--- src/rtl/onehot_seq_encoder_if.sv ---
// Handshake bundle between a one-hot state sequencer and its encoder/monitor.
// master: drives onehot_in/clr_err, reads status. slave: the encoder side.
interface onehot_seq_encoder_if #(
  parameter int W_DWELL = 32
);
  logic [3:0]         onehot_in;
  logic               clr_err;
  logic [1:0]         code;
  logic               valid;
  logic               step;
  logic [W_DWELL-1:0] dwell;
  logic               err_illegal;
  logic               err_seq;
  logic               stall;

  modport master (
    output onehot_in,
    output clr_err,
    input  code,
    input  valid,
    input  step,
    input  dwell,
    input  err_illegal,
    input  err_seq,
    input  stall
  );

  modport slave (
    input  onehot_in,
    input  clr_err,
    output code,
    output valid,
    output step,
    output dwell,
    output err_illegal,
    output err_seq,
    output stall
  );
endinterface

--- src/rtl/onehot_seq_encoder.sv ---
// Encodes a 4-bit one-hot state bus to a 2-bit code, checks legality and
// 0->1->2->3->0 ordering, and measures dwell time per state.
// Ports: clk, rst (async, active-high), bus (slave modport):
//   onehot_in, clr_err in; code, valid, step, dwell, err_illegal,
//   err_seq, stall out.
module onehot_seq_encoder #(
  parameter int          W_DWELL     = 32,
  parameter int unsigned STALL_LIMIT = 100000000
) (
  input  logic                 clk,
  input  logic                 rst,
  onehot_seq_encoder_if.slave  bus
);

  typedef enum logic {
    NOREF = 1'b0,
    TRACK = 1'b1
  } state_t;

  localparam logic [W_DWELL-1:0] DWELL_MAX = {W_DWELL{1'b1}};
  localparam logic [63:0]        LIMIT     = 64'(STALL_LIMIT);

  state_t             state;
  logic [3:0]         in_q;
  logic [1:0]         code_q;
  logic               valid_q;
  logic               step_q;
  logic [W_DWELL-1:0] dwell_q;
  logic               err_ill_q;
  logic               err_seq_q;

  logic               legal;
  logic [1:0]         idx;
  logic [1:0]         next_code;

  always_comb begin
    legal = 1'b1;
    idx   = 2'd0;
    case (in_q)
      4'b0001: idx = 2'd0;
      4'b0010: idx = 2'd1;
      4'b0100: idx = 2'd2;
      4'b1000: idx = 2'd3;
      default: legal = 1'b0;
    endcase
  end

  // 2-bit add wraps 3 -> 0, so the wrap is an in-order step.
  assign next_code = code_q + 2'd1;

  always_ff @(posedge clk or posedge rst) begin
    if (rst) begin
      in_q      <= 4'b0000;
      state     <= NOREF;
      code_q    <= 2'd0;
      valid_q   <= 1'b0;
      step_q    <= 1'b0;
      dwell_q   <= '0;
      err_ill_q <= 1'b0;
      err_seq_q <= 1'b0;
    end else begin
      in_q   <= bus.onehot_in;
      step_q <= 1'b0;

      // Clear first so an error event below at the same edge wins.
      if (bus.clr_err) begin
        err_ill_q <= 1'b0;
        err_seq_q <= 1'b0;
      end

      if (!legal) begin
        // Glitch: hold code/dwell/state so the next legal
        // sample is still checked against the old reference.
        valid_q   <= 1'b0;
        err_ill_q <= 1'b1;
      end else begin
        valid_q <= 1'b1;
        unique case (state)
          NOREF: begin
            code_q  <= idx;
            dwell_q <= '0;
            state   <= TRACK;
          end
          TRACK: begin
            if (idx == code_q) begin
              if (dwell_q != DWELL_MAX)
                dwell_q <= dwell_q + W_DWELL'(1);
            end else begin
              code_q  <= idx;
              dwell_q <= '0;
              if (idx == next_code)
                step_q <= 1'b1;
              else
                err_seq_q <= 1'b1;
            end
          end
          default: state <= NOREF;
        endcase
      end
    end
  end

  assign bus.code        = code_q;
  assign bus.valid       = valid_q;
  assign bus.step        = step_q;
  assign bus.dwell       = dwell_q;
  assign bus.err_illegal = err_ill_q;
  assign bus.err_seq     = err_seq_q;
  assign bus.stall       = (64'(dwell_q) >= LIMIT);

endmodule

--- src/flat_wrapper.sv ---
// flat-port wrapper written by rule: the top's interface ports become plain ports
module onehot_seq_encoder_flat 
#(
  parameter int          W_DWELL     = 32,
  parameter int unsigned STALL_LIMIT = 100000000
)
  (clk, rst, bus_onehot_in, bus_clr_err, bus_code, bus_valid, bus_step, bus_dwell, bus_err_illegal, bus_err_seq, bus_stall);
  onehot_seq_encoder_if #(.W_DWELL(W_DWELL)) bus_i ();
  input  logic clk;
  input  logic rst;
  input wire logic [$bits(bus_i.onehot_in)-1:0] bus_onehot_in;
  input wire logic [$bits(bus_i.clr_err)-1:0] bus_clr_err;
  output wire logic [$bits(bus_i.code)-1:0] bus_code;
  output wire logic [$bits(bus_i.valid)-1:0] bus_valid;
  output wire logic [$bits(bus_i.step)-1:0] bus_step;
  output wire logic [$bits(bus_i.dwell)-1:0] bus_dwell;
  output wire logic [$bits(bus_i.err_illegal)-1:0] bus_err_illegal;
  output wire logic [$bits(bus_i.err_seq)-1:0] bus_err_seq;
  output wire logic [$bits(bus_i.stall)-1:0] bus_stall;
  assign bus_i.onehot_in = bus_onehot_in;
  assign bus_i.clr_err = bus_clr_err;
  assign bus_code = bus_i.code;
  assign bus_valid = bus_i.valid;
  assign bus_step = bus_i.step;
  assign bus_dwell = bus_i.dwell;
  assign bus_err_illegal = bus_i.err_illegal;
  assign bus_err_seq = bus_i.err_seq;
  assign bus_stall = bus_i.stall;
  onehot_seq_encoder #(.W_DWELL(W_DWELL), .STALL_LIMIT(STALL_LIMIT)) u_core (.clk(clk), .rst(rst), .bus(bus_i));
endmodule
--- config.mk ---
export PLATFORM = asap7
export DESIGN_NAME = onehot_seq_encoder_flat
export DESIGN_NICKNAME = d
export VERILOG_FILES = /design/src/rtl/onehot_seq_encoder_if.sv /design/src/rtl/onehot_seq_encoder.sv /design/src/flat_wrapper.sv
export SDC_FILE = /design/constraint.sdc
export NUM_CORES = 1
export LEC_CHECK = 0
export ABC_AREA = 1
export BUFFER_PORTS_ARGS = -buffer_cell BUFx2_ASAP7_75t_R
export CAP_MARGIN = 5
export CORE_ASPECT_RATIO = 1.4
export CORE_MARGIN = 1.5
export CORE_UTILIZATION = 54
export CORNER = BC
export DETAILED_ROUTE_END_ITERATION = 7
export HOLD_SLACK_MARGIN = 6.0
export PLACE_DENSITY = 0.87
export SYNTH_ARGS = -nofsm -noshare
export SYNTH_HDL_FRONTEND = slang
export SYNTH_SLANG_ARGS = --single-unit
--- constraint.sdc ---
# times in ps, capacitances in fF
create_clock -name clk -period 201 [get_ports clk]
set_input_delay 50.25 -clock clk [delete_from_list [all_inputs] [get_ports clk]]
set_output_delay 50.25 -clock clk [all_outputs]
set_load 10 [all_outputs]
After elaboration in Yosys (flattened, before gate mapping)
Index checks and enable logic that the tools add are counted.
{ "totals": {"ff_bits": 43, "wordCells": 44, "in_bits": 7, "ramBits": 0, "out_inout_bits": 39, "mem_bits_ro": 0, "latch_bits": 0, "n_memories": 0} }
{ "op_classes": {"order_cmp": 1, "n_mux": 19, "bitwise": 1, "n_shift": 0, "addsub": 2, "n_eq_ne": 10, "multipliers": 0, "reduce_logical": 3, "div_mod_pow": 0} }
{ "ops": {"columns": ["cell", "n"], "rows": [
  ["32-bit two-way mux", 2],
  ["32-bit one-hot mux with 2 select lines", 1],
  ["32-bit by 1-bit adder with 32-bit output, second input constant", 1],
  ["32-bit by 27-bit >= comparator with 1-bit output, second input constant", 1],
  ["32-bit != test, second input constant", 1],
  ["1-bit two-way mux", 13],
  ["2-bit one-hot mux with 3 select lines", 1],
  ["2-bit == test", 2],
  ["4-bit by 1-bit == test with 1-bit output, second input constant", 1],
  ["4-bit by 2-bit == test with 1-bit output, second input constant", 1],
  ["4-bit by 3-bit == test with 1-bit output, second input constant", 1],
  ["4-bit == test, second input constant", 1],
  ["2-bit != test, second input constant", 2],
  ["2-bit one-hot mux with 2 select lines", 1],
  ["2-bit AND reduction", 2],
  ["4-bit OR reduction", 1],
  ["3-bit != test, second input constant", 1],
  ["2-bit by 1-bit adder with 2-bit output, second input constant", 1],
  ["2-bit two-way mux", 1],
  ["1-bit NOT", 1]
]} }

Longest topological paths before layout
Gate-level depths: netlist of run 1.
{ "depth": {"ltp_word": 7, "ltp_mapped": 11, "mapped_depth_nobuf": 10} }

Worst setup path after synthesis of run 1
Ideal clock, no wire load.
{ "synth_path": {"kind": "register to register", "startpoint": "reg u_core.code_q[1] (netlist: u_core.bus.code[1])", "endpoint": "reg u_core.dwell_q[30] (netlist: u_core.bus.dwell[30])", "stages_incl_launch_ff": 9, "arrival_time_ps": 223.9, "path_slack_ps": -37.9, "path_cell_list": "DFFASRHQNx1 INVx1 OAI21x1 NAND2x1 NOR3x2 OAI21x1 BUFx12f NAND2x2 NAND2x2"} }
{ "synth_between": {"elab_chain_cells": 3} }
{ "synth_lines": {"columns": ["item", "line_no", "rtl"], "rows": [
  ["start, declared", "onehot_seq_encoder.sv:25", "logic [1:0] code_q;"],
  ["start signal, assigned", "onehot_seq_encoder.sv:80", "code_q <= idx;"],
  ["start signal, assigned", "onehot_seq_encoder.sv:89", "code_q <= idx;"],
  ["2-bit == test (*)", "onehot_seq_encoder.sv:85", "if (idx == code_q) begin"],
  ["32-bit two-way mux or 3-bit != test (tied branches)", null, null],
  ["32-bit one-hot mux with 2 select lines or 2-bit AND reduction (tied branches)", null, null],
  ["end signal, assigned", "onehot_seq_encoder.sv:87", "dwell_q <= dwell_q + W_DWELL'(1);"],
  ["end, declared", "onehot_seq_encoder.sv:28", "logic [W_DWELL-1:0] dwell_q;"]
]} }
Mark *: on every way between the ends. The rest lies on a longest branch, timed or not.
A chain may end at the register's enable or synchronous reset.

Worst setup path after layout of run 1
{ "layout_path": {"startpoint": "reg u_core.dwell_q[29] (netlist: u_core.bus.dwell[29])", "endpoint": "out bus_stall"} }
{ "layout_between": {"elab_chain_cells": 1} }
{ "layout_lines": {"columns": ["item", "line_no", "rtl"], "rows": [
  ["32-bit by 27-bit >= comparator with 1-bit output", "onehot_seq_encoder.sv:109", "assign bus.stall = (64'(dwell_q) >= LIMIT);"],
  ["end, declared", "flat_wrapper.sv:19", "output wire logic [$bits(bus_i.stall)-1:0] bus_stall;"]
]} }
No other way between the ends.

==> impl_summary.txt, run 1 <==
----------------------------------------------------
[Critical path]
  Slowest Stage Delay on Critical Path ... between 50 and 60 ps
  Top fanout value on the critical path ... 3
  Type of destination of the critical path ... output pin
  CP Cell Sequence ... INVx2, OR5x1, NOR2x1, OAI21x1, BUFx6f
  CP startpoint kind ... register
  Critical Path Slowest Stage Cell ... DFFASRHQNx1_ASAP7_75t_R
  Critical path start-end classification ... reg -> out
  Top delay family on crit path ... flip-flops
  Arrival time of data at the critical path endpoint ... between 150 and 200 ps
  Critical Path RT ... roughly 150 ps
  Buf/Inv on CP ... 2

[Die]
  Area of the die ... ~160 um2
  Starting density of the core ... about 56%
  Die X-Extent ... approximately 11 um
  Core area ... roughly 90 um2
  Row cnt ... slightly above 40
  I/O pin count ... 46
  Die Span Y ... 14.43 um

[Synthesis]
  Dominant register cell in the synthesized netlist ... DFFASRHQNx1_ASAP7_75t_R
  Post-synthesis area per instance ... 0.1332 um2
  Post-synth top area cell ... DFFASRHQNx1_ASAP7_75t_R
  Number of flip-flops and latches in the synthesized netlist ... 43
  Number of distinct library cells after synthesis ... 28
  Gate count after technology mapping ... around 380
  Fraction of registers with async set or reset after synthesis ... 100.0%
  Post-Syn Area ... around 50 um2
  Largest cells by area after synthesis ... DFFASRHQNx1_ASAP7_75t_R (32%), NAND2x1_ASAP7_75t_R (13%), NOR2x1_ASAP7_75t_R (12%)
  Number of synthesis warnings ... 1
  Portion of the post-synthesis area used by sequential elements ... between 30% and 40%
  Area fraction of the dominant cell type after synthesis ... 32.37%

[Job]
  Max-Cap Viols ... 0

[Routing]
  Length of routed M4 wiring ... between 100 and 150 um
  Uppermost signal routing layer after detailed routing ... M5
  Residual DRC ... 0
  Post-DR wirelength/cell ... about 1.9 um
  Total detailed-routing wirelength ... 1.278 mm
  Wire length the detailed router placed on M2 ... approximately 370 um
  DRT Pass-1 Iters ... 2
  Detail-routed via count per cell ... ~6
  Total via count after detailed routing ... 4,069
  M3 wire length ... 759 um
  Routed Antenna Nets ... 0
  Iteration-0 DRC Markers ... 53

[Finish]
  Most common library cell in the layout ignoring fill and taps ... BUFx3_ASAP7_75t_R
  Fillers ... 340
  Fraction of layout cells with a size suffix above 1 ... 51.01%
  Area grow syn2layout ... 44.96%
  Share of the core filled with cells in the final layout ... roughly four fifths
  Number of nets in the final layout ... 601
  Design Area, Final ... 73.00 um2
  # diodes ... 0
  Leading cell types in the layout, fill and taps excluded ... BUFx3_ASAP7_75t_R (114), NOR2x1_ASAP7_75t_R (65), NAND2x1_ASAP7_75t_R (53)

[Placement]
  Half-perimeter wire length after detailed placement ... roughly 870 um
  Number of buffers inserted by port buffering ... 45
  Routability-driven placement congestion ratio ... between 0.5 and 0.6
  Total placed instance area ... 64.92 um2

[Global route]
  GR Overflow Total ... 0
  Global-route usage over all layers ... about a tenth
  Via count of the first global-routing pass ... approximately 3,900
  Global-route wire length before repair ... around 1.9 mm
  Pin count of the biggest net entering global routing ... 32

[Pwr]
  Total power density per cell area ... 17,680 nW/um2
  Worst IR drop on VDD ... 7888 uV
  Leakage Power ... 50.79 nW
  Sum of internal, switching and leakage power ... 1.291 mW

[Clock network]
  Insertion delay of the later-clocked pin in the worst-skew pair ... ~44 ps
  H-tree Lvls ... 2
  Number of sinks driven by the clock tree ... 43
  Cell at the root of the clock tree ... BUFx4_ASAP7_75t_R
  Clock tree from TritonCTS ... built
  Post-CTS clock slew at the launch and capture registers of the worst setup and hold paths ... between 15 and 20 ps
  Clock buffer count from CTS ... 5
  Clock Path Buffers ... 2

[STA]
  Setup violators final ... 37
  Relative slew slack ... between 70% and 80%
  Time the final worst path needs with I/O delays and setup ... about 240 ps
  Fin Hold WS ... about 14 ps
  Setup repair after global routing missed its margin ... true
  Transition at the pin with the smallest max-transition slack ... roughly 82 ps
  Maximum operating frequency ... between 4000 and 5000 MHz
  Total count of max-transition violations in the final report ... 0
  Least setup slack across all paths after layout ... -37.47 ps
  Ratio of final minimum period to clock period ... 118.6%
  Clock tree skew after final layout ... ~3.4 ps
  Number of hold violations in the final report ... 0

[Outcome]
  Status ... complete, but fails checks
  Violations in the final reports ... setup timing

[Min path]
  Class of the worst hold path ... in -> reg

----------------------------------------------------
-- cell families after synthesis --
logic type | share of synthesized area (%)
buffers and inverters | 7.006
DFF | 32.37
and+or+nand+nor | 41.26
other | 0.08686
xor gates and xnor gates | 8.917
AOI/OAI and AO/OA | 10.36
-- synthesized netlist by cell type, types with 5 or more instances --
master	instances
NAND2x1_ASAP7_75t_R	74
NOR2x2_ASAP7_75t_R	5
NAND3x1_ASAP7_75t_R	7
XOR2x2_ASAP7_75t_R	26
INVx1_ASAP7_75t_R	49
OAI21x1_ASAP7_75t_R	36
NAND2x2_ASAP7_75t_R	31
AND2x2_ASAP7_75t_R	7
AOI21x1_ASAP7_75t_R	6
DFFASRHQNx1_ASAP7_75t_R	43
NOR2x1_ASAP7_75t_R	67
-- layer usage --
metal  vias to the layer above  global-route usage (%)
M2                        2210                   16.69
M7                           -                       0
M4                          53                   1.875
M6                           0                       0
M1                        1524                       -
M5                           0                   2.555
M3                         282                   23.41
-- report_power, final --
part / switching [mW] / internal, mW / total (mW)
registers: 0.0321 / 0.260 / 0.292
clock network: 0.105 / 0.116 / 0.220
logic: 0.467 / 0.311 / 0.778
total: 0.604 / 0.687 / 1.29
-- sequential cells by signal, summed over array words and instances (netlist names) --
name                    flops
u_core.in_q                 4
u_core.bus.step             1
u_core.bus.dwell           32
u_core.state                1
u_core.bus.err_illegal      1
u_core.bus.valid            1
u_core.bus.code             2
u_core.bus.err_seq          1
-- final timing paths --
path	startpoint	end	slack, ps	cells after the start
worst min register to register	u_core.bus.err_illegal	u_core.bus.err_illegal	38	1
worst max register to register	u_core.in_q[3]	u_core.bus.dwell[19]	-28	10
max in group asynchronous	rst	u_core.bus.err_illegal	119	3
worst min-delay path	bus_clr_err	u_core.bus.err_seq	14	2
worst max-delay path	u_core.bus.dwell[29]	bus_stall	-37	5
min in group asynchronous	rst	u_core.bus.dwell[3]	21	2
-- layout make-up --
cell class	instances	area, um2	area share (%)
inverter	52	2.712	3.715
timing repair buffer	175	16.84	23.07
sequential	43	16.30	22.33
tap	82	2.391	3.275
clock buffer	7	0.9185	1.258
multi-input combinational	274	31.96	43.78
tie	43	1.881	2.576
-- repair_timing --
action	CTS	global route
setup endpoints to repair	42	54
pin swaps	32	30
gates resized for setup	55	35
endpoints found under the hold margin	4	0
gates cloned	3	0
setup buffers	20	25
hold buffers	4	0
-- through the flow --
step / worst slack (ps) / cells / setup TNS, ps
6_report: -37.47 / 676 / -747.8
5_1_grt: -42.05 / 676 / -984.3
4_1_cts: -35.73 / 657 / -748.6
3_5_place_dp: -19.53 / 623 / -334.7
3_3_place_gp: -10.88 / 623 / -178.0
2_1_floorplan: -20.78 / 420 / -586.9
Note: power is estimated with default switching activity, not from simulation.
==> run 2, diff against run 1 <==
Settings changed: CORE_UTILIZATION 54 to 55, CTS_BUF_LIST set to BUFx4_ASAP7_75t_R BUFx8_ASAP7_75t_R, PLACE_DENSITY 0.87 to 0.88.
==> run 2 against run 1 <==
Against the previous run:
- final area grew 1.0%
- critical path depth grew 1
- register-to-register slack lost 9 ps
- count of clock-buffer cells in the layout shrank 1
- clock skew is essentially flat
- die area shrank 1.4%
- clock power shrank 8%
- sequential share of layout area shrank 0.22 points
- fmax shrank 2.5%
- cell count grew 0.89%
- largest cell class unchanged
- the flow still finishes with violations (setup timing)
- worst hold slack lost 1.8 ps
- sequential power grew 2%
==> impl_summary.txt, run 2 (same netlist as run 1, synthesis figures left out) <==
----------------------------------------------------
[Outcome]
  Status ... complete, but fails checks
  Violations in the final reports ... setup timing

[STA]
  Number of hold violations in the final report ... 0
  Time the final worst path needs with I/O delays and setup ... around 240 ps
  Setup total negative slack ... -1034 ps
  Least setup slack across all paths after layout ... -43.62 ps
  Maximum operating frequency ... between 4000 and 5000 MHz
  Setup repair after global routing missed its margin ... true
  Relative slew slack ... between 60 and 70%
  Total count of max-transition violations in the final report ... 0
  Setup violators final ... 37
  Ratio of final minimum period to clock period ... 121.7%
  Transition at the pin with the smallest max-transition slack ... between 100 and 150 ps
  Clock tree skew after final layout ... between 3 and 4 ps

[Pwr]
  Part of the total power dissipated in sequential elements ... about 22%
  Switching part of the total power ... a little under half
  Share of total power in combinational logic ... between 60% and 70%
  Sum of internal, switching and leakage power ... 1.353 mW
  Leakage Power ... a little over 50 nW
  Total power density per cell area ... about 18,000 nW/um2
  Worst IR drop on VDD ... 8989 uV
  Internal power contribution ... slightly above 0.7 mW
  Reported net switching power ... approximately 0.64 mW
  Clock power frac ... ~15%

[Finish]
  Fraction of layout cells with a size suffix above 1 ... about half
  Area grow syn2layout ... 46.41%
  Fillers ... approximately 320
  # diodes ... 0
  Number of nets in the final layout ... 606
  Most common library cell in the layout ignoring fill and taps ... BUFx3_ASAP7_75t_R
  Leading cell types in the layout, fill and taps excluded ... BUFx3_ASAP7_75t_R (111), NOR2x1_ASAP7_75t_R (63), NAND2x1_ASAP7_75t_R (58)
  Number of flip-flops under the largest register name ... 32

[Placement]
  Number of buffers inserted by port buffering ... between 40 and 50
  Routability-driven placement congestion ratio ... just under 0.6
  Setup Slack @ Placement ... -15.44 ps
  Half-perimeter wire length after detailed placement ... ~870 um

[Global route]
  GR Layer Usage M3 ... between 20% and 30%
  GRT M2 Usage ... between 10% and 20%
  GR Overflow Total ... 0
  Fraction of M4 tracks used by global routing ... 1.799%
  Pin count of the biggest net entering global routing ... 44
  Global-route usage over all layers ... 9.632%
  Via count of the first global-routing pass ... about 3,900
  Busiest metal layer after global routing ... M3
  Global-route wire length before repair ... a little under 2 mm

[Routing]
  DRT Pass-1 Iters ... 3
  Total via count after detailed routing ... approximately 4,300
  Iteration-0 DRC Markers ... between 60 and 70
  Detail-routed via count per cell ... about 6.3
  Post-DR wirelength/cell ... slightly above 2 um
  Routed Antenna Nets ... 0
  Residual DRC ... 0
  Total detailed-routing wirelength ... between 1 and 1.5 mm

[Critical path]
  Slowest Stage Delay on Critical Path ... roughly 46 ps
  Buf/Inv on CP ... 3
  Type of destination of the critical path ... output pin
  Critical Path RT ... 151 ps
  Top delay family on crit path ... flip-flops
  Arrival time of data at the critical path endpoint ... 194 ps
  CP Cell Sequence ... BUFx3, INVx2, OR5x1, AOI211x1, OAI21x1, BUFx6f
  Reg-to-reg startpoint ... u_core.bus.dwell[10]
  Critical Path Slowest Stage Cell ... DFFASRHQNx1_ASAP7_75t_R
  Critical Path Start ... u_core.bus.dwell[12]
  Top fanout value on the critical path ... 2
  Critical path start-end classification ... reg -> out
  CP startpoint kind ... register

[Job]
  Max-Cap Viols ... 0

[Die]
  Area of the die ... between 150 and 200 um2
  Starting density of the core ... 56.54%
  I/O pin count ... 46
  Die Span Y ... 14.32 um
  Row cnt ... a little over 40
  Die X-Extent ... between 10 and 15 um
  Core area ... just under 90 um2

[Clock network]
  Number of sinks driven by the clock tree ... 43
  Clock tree from TritonCTS ... built
  Insertion delay of the later-clocked pin in the worst-skew pair ... around 45 ps
  Clock Path Buffers ... 2
  Post-CTS clock slew at the launch and capture registers of the worst setup and hold paths ... roughly 21 ps
  Cell at the root of the clock tree ... BUFx4_ASAP7_75t_R
  Clock buffer count from CTS ... 5
  H-tree Lvls ... 2

[Min path]
  Start point of the worst hold path ... bus_clr_err
  Class of the worst hold path ... in -> reg

----------------------------------------------------
==> run 2: cell count changes in the layout (fill, tap and decap cells not counted), moves of 2 or more <==
cell / previous run / this run
INVx3_ASAP7_75t_R: 1 / 3
NOR2x1_ASAP7_75t_R: 65 / 63
NOR2x2_ASAP7_75t_R: 7 / 9
NAND2x2_ASAP7_75t_R: 52 / 47
BUFx6f_ASAP7_75t_R: 28 / 33
BUFx4f_ASAP7_75t_R: 0 / 4
NAND2x1_ASAP7_75t_R: 53 / 58
BUFx3_ASAP7_75t_R: 114 / 111
==> run 2: timing repair <==
item                                    CTS  global route
pin swaps                                22            20
hold buffers                              4             0
hold endpoints to repair                  4             0
endpoints found under the setup margin   44            53
gates cloned                              2             1
setup buffers                            22            21
gates resized for setup                  53            50
==> run 2: worst register-to-register path: stages (launching register included) <==
cell	delay [ps]
DFFASRHQNx1_ASAP7_75t_R	46
BUFx3_ASAP7_75t_R	17
NOR2x1_ASAP7_75t_R	10
AND2x2_ASAP7_75t_R	18
INVx1_ASAP7_75t_R	9
NOR2x1_ASAP7_75t_R	15
NAND2x1_ASAP7_75t_R	14
OAI21x1_ASAP7_75t_R	17
OAI21x1_ASAP7_75t_R	24
BUFx6f_ASAP7_75t_R	24
BUFx12f_ASAP7_75t_R	20
OAI21x1_ASAP7_75t_R	11
==> run 2: layer usage <==
layer,vias to the layer above,wire length [um]
M7,-,0
M6,0,0
M5,0,50
M4,63,128
M3,351,814
M2,2366,411
M1,1536,-
==> run 2: final cells by class <==
| type | instances | area, um2 | area share, % |
|---|---|---|---|
| multi-input cells | 274 | 31.96 | 43.35 |
| inverters | 52 | 2.683 | 3.639 |
| flip-flops and latches | 43 | 16.30 | 22.11 |
| clock buffers | 6 | 0.6853 | 0.9294 |
| clock inverters | 2 | 0.1312 | 0.1780 |
| well taps | 82 | 2.391 | 3.243 |
| tie cells | 43 | 1.881 | 2.551 |
| repair buffers | 180 | 17.70 | 24.01 |
==> run 2: final timing paths <==
| kind | endpoint | slack (ps) | cells after the start |
|---|---|---|---|
| setup / recovery | bus_stall | -44 | 6 |
| hold / removal | u_core.bus.err_illegal | 12 | 2 |
| setup reg to reg | u_core.bus.dwell[11] | -37 | 11 |
| hold reg to reg | u_core.bus.err_illegal | 40 | 1 |
| max in group asynchronous | u_core.bus.dwell[26] | 136 | 3 |
| min in group asynchronous | u_core.bus.dwell[0] | 31 | 3 |
==> run 2: per-stage QoR <==
step | instances | utilization (%) | area (um2) | hold slack (ps)
after floorplan | 420 | - | 52.44 | 36.93
after global placement | 627 | 73.15 | 65.16 | 37.88
after detailed placement | 627 | 73.15 | 65.16 | 38.18
after CTS | 662 | 78.77 | 70.16 | 11.52
after global routing | 682 | 82.78 | 73.73 | 10.66
final | 682 | 82.78 | 73.73 | 12.08
==> run 2: power by group through the flow <==
stage	Sequential, mW	Clock, mW	Combinational, mW
floorplan	0.314	0	0.498
global placement	0.301	0	0.665
detailed placement	0.302	0	0.674
CTS	0.295	0.199	0.730
global route	0.301	0.214	0.871
finish	0.299	0.203	0.850
==> run 3, diff against run 2 <==
Settings changed: REMOVE_ABC_BUFFERS set to 1.
==> run 3 against run 2 <==
Against the previous run:
- the flow still finishes with violations (setup timing)
- final area up 0.87%
- combinational power barely moved
- wire length rose by 3.0%
- clock power decreased by 6%
- die area unchanged
- core utilization up 0.72 points
- global-route usage up 0.42 points
- sequential cell count stayed put
- critical endpoint unchanged
==> impl_summary.txt, run 3 (same netlist as run 1, synthesis figures left out) <==
----------------------------------------------------
[STA]
  Relative slew slack ... between 60% and 70%
  Setup total negative slack ... -1028 ps
  Total count of max-transition violations in the final report ... 0
  Least setup slack across all paths after layout ... -41.03 ps
  Maximum operating frequency ... slightly above 4000 MHz
  Setup violators final ... 37
  Transition at the pin with the smallest max-transition slack ... around 110 ps
  Time the final worst path needs with I/O delays and setup ... 242.0 ps
  Fin Hold WS ... 11.41 ps
  Setup repair after global routing missed its margin ... true
  Ratio of final minimum period to clock period ... 120.4%
  Clock tree skew after final layout ... 3.043 ps
  Number of hold violations in the final report ... 0

[Job]
  Max-Cap Viols ... 0

[Placement]
  Routability-driven placement congestion ratio ... 0.5683
  Number of buffers inserted by port buffering ... 45
  Half-perimeter wire length after detailed placement ... between 800 and 900 um

[Clock network]
  Insertion delay of the later-clocked pin in the worst-skew pair ... approximately 44 ps
  Clock buffer count from CTS ... 5
  H-tree Lvls ... 2
  Clock Path Buffers ... 2
  Cell at the root of the clock tree ... BUFx4_ASAP7_75t_R
  Post-CTS clock slew at the launch and capture registers of the worst setup and hold paths ... approximately 20 ps
  Number of sinks driven by the clock tree ... 43
  Clock tree from TritonCTS ... built

[Die]
  Starting density of the core ... 56.54%
  Row cnt ... between 40 and 50
  Die Span Y ... between 10 and 15 um
  I/O pin count ... between 40 and 50
  Core area ... a little under 90 um2
  Die X-Extent ... 11.09 um
  Area of the die ... around 160 um2

[Global route]
  Via count of the first global-routing pass ... between 4,000 and 5,000
  Global-route wire length before repair ... 2.034 mm
  Global-route usage over all layers ... 10.05%
  Fraction of M4 tracks used by global routing ... under 10%
  GR Overflow Total ... 0
  GRT M2 Usage ... roughly a fifth
  GR Layer Usage M3 ... a little under a quarter
  Pin count of the biggest net entering global routing ... 44
  Busiest metal layer after global routing ... M3

[Critical path]
  Top delay family on crit path ... flip-flops
  Worst-case register-to-register setup slack ... -36 ps
  Slowest Stage Delay on Critical Path ... between 40 and 50 ps
  Critical Path RT ... around 150 ps
  Top fanout value on the critical path ... 2
  CP startpoint kind ... register
  Arrival time of data at the critical path endpoint ... approximately 190 ps
  Type of destination of the critical path ... output pin
  R2r endpoint ... u_core.bus.dwell[15]
  Buf/Inv on CP ... 3
  Critical Path Slowest Stage Cell ... DFFASRHQNx1_ASAP7_75t_R
  CP Cell Sequence ... BUFx3, INVx2, OR5x1, AOI211x1, OAI21x1, BUFx6f
  Critical path start-end classification ... reg -> out
  Reg-to-reg startpoint ... u_core.in_q[1]
  Reg2reg path depth ... 12

[Finish]
  Combined flip-flop and latch cell area ... between 15 and 20 um2
  Leading cell types in the layout, fill and taps excluded ... BUFx3_ASAP7_75t_R (128), NOR2x1_ASAP7_75t_R (65), NAND2x1_ASAP7_75t_R (62)
  Area grow syn2layout ... 47.68%
  Multi-input gate area ... about 31 um2
  Number of flip-flops under the largest register name ... 32
  Most common library cell in the layout ignoring fill and taps ... BUFx3_ASAP7_75t_R
  Fillers ... 296
  Fraction of layout cells with a size suffix above 1 ... 49.75%
  # diodes ... 0
  Number of nets in the final layout ... slightly above 600

[Routing]
  Detail-routed via count per cell ... 6.302
  Residual DRC ... 0
  DRT Pass-1 Iters ... 4
  Iteration-0 DRC Markers ... 86
  Routed Antenna Nets ... 0
  Total detailed-routing wirelength ... 1.446 mm
  Total via count after detailed routing ... approximately 4,400
  Post-DR wirelength/cell ... between 2 and 2.5 um

[Min path]
  Sink of the worst hold path ... u_core.bus.err_seq
  Hold path cells ... 2
  Start point of the worst hold path ... bus_clr_err
  Class of the worst hold path ... in -> reg

[Pwr]
  Sum of internal, switching and leakage power ... 1.337 mW
  Total power density per cell area ... approximately 18,000 nW/um2
  Worst IR drop on VDD ... 10,860 uV
  Leakage Power ... roughly 52 nW

[Outcome]
  Violations in the final reports ... setup timing
  Status ... complete, but fails checks

----------------------------------------------------
==> run 3: changes by cell type in the layout (fill, tap and decap cells not counted), sizes merged <==
| cell | change |
|---|---|
| BUF | +11 |
==> run 3: where the power goes <==
part | switching [mW] | total (mW) | internal, mW | leakage, nW
Sequential | 0.0331 | 0.293 | 0.260 | 4.52
Clock | 0.114 | 0.191 | 0.0769 | 0.554
Combinational | 0.485 | 0.853 | 0.368 | 47.4
==> run 3: cell type report <==
| cell class | count | share of cell area, % |
|---|---|---|
| tie cells | 43 | 2.529 |
| flip-flops and latches | 43 | 21.92 |
| repair buffers | 191 | 25.66 |
| clock buffers | 6 | 0.8234 |
| well taps | 82 | 3.215 |
| inverters | 52 | 3.490 |
| clock inverters | 2 | 0.1960 |
| multi-input cells | 274 | 42.17 |
==> run 3: through the flow <==
stage | instance area (um2) | worst slack, ps | util [%] | instances
2_1_floorplan | 51.07 | -120.8 | - | 412
3_3_place_gp | 65.23 | -16.79 | 73.24 | 632
3_5_place_dp | 65.23 | -22.05 | 73.24 | 632
4_1_cts | 71.06 | -37.15 | 79.78 | 671
5_1_grt | 74.37 | -48.76 | 83.50 | 693
6_report | 74.37 | -41.03 | 83.50 | 693
==> run 3: how the worst max path moves through the flow <==
stage,startpoint,endpoint,slack [ps],cells past startpoint
final,u_core.bus.dwell[9],bus_stall,-41,6
after global routing,u_core.bus.dwell[9],bus_stall,-49,6
after CTS,u_core.bus.dwell[9],bus_stall,-37,6
after detailed placement,u_core.in_q[3],u_core.bus.dwell[8],-22,9
after global placement,u_core.in_q[3],u_core.bus.dwell[8],-17,9
after floorplan,u_core.bus.code[1],u_core.bus.dwell[8],-121,7
==> run 3: per-layer routing <==
layer	wire length (um)	vias to the layer above
M1	-	1558
M6	0	0
M5	71	0
M2	411	2352
M4	153	68
M7	0	-
M3	809	389
==> run 3: what timing repair did <==
| action | CTS | global route |
|---|---|---|
| hold endpoints to repair | 4 | 0 |
| endpoints found under the setup margin | 54 | 65 |
| hold buffers | 4 | 0 |
| resized for setup | 70 | 65 |
| pin swaps | 25 | 23 |
| setup buffers | 26 | 28 |
| gates cloned | 3 | 1 |
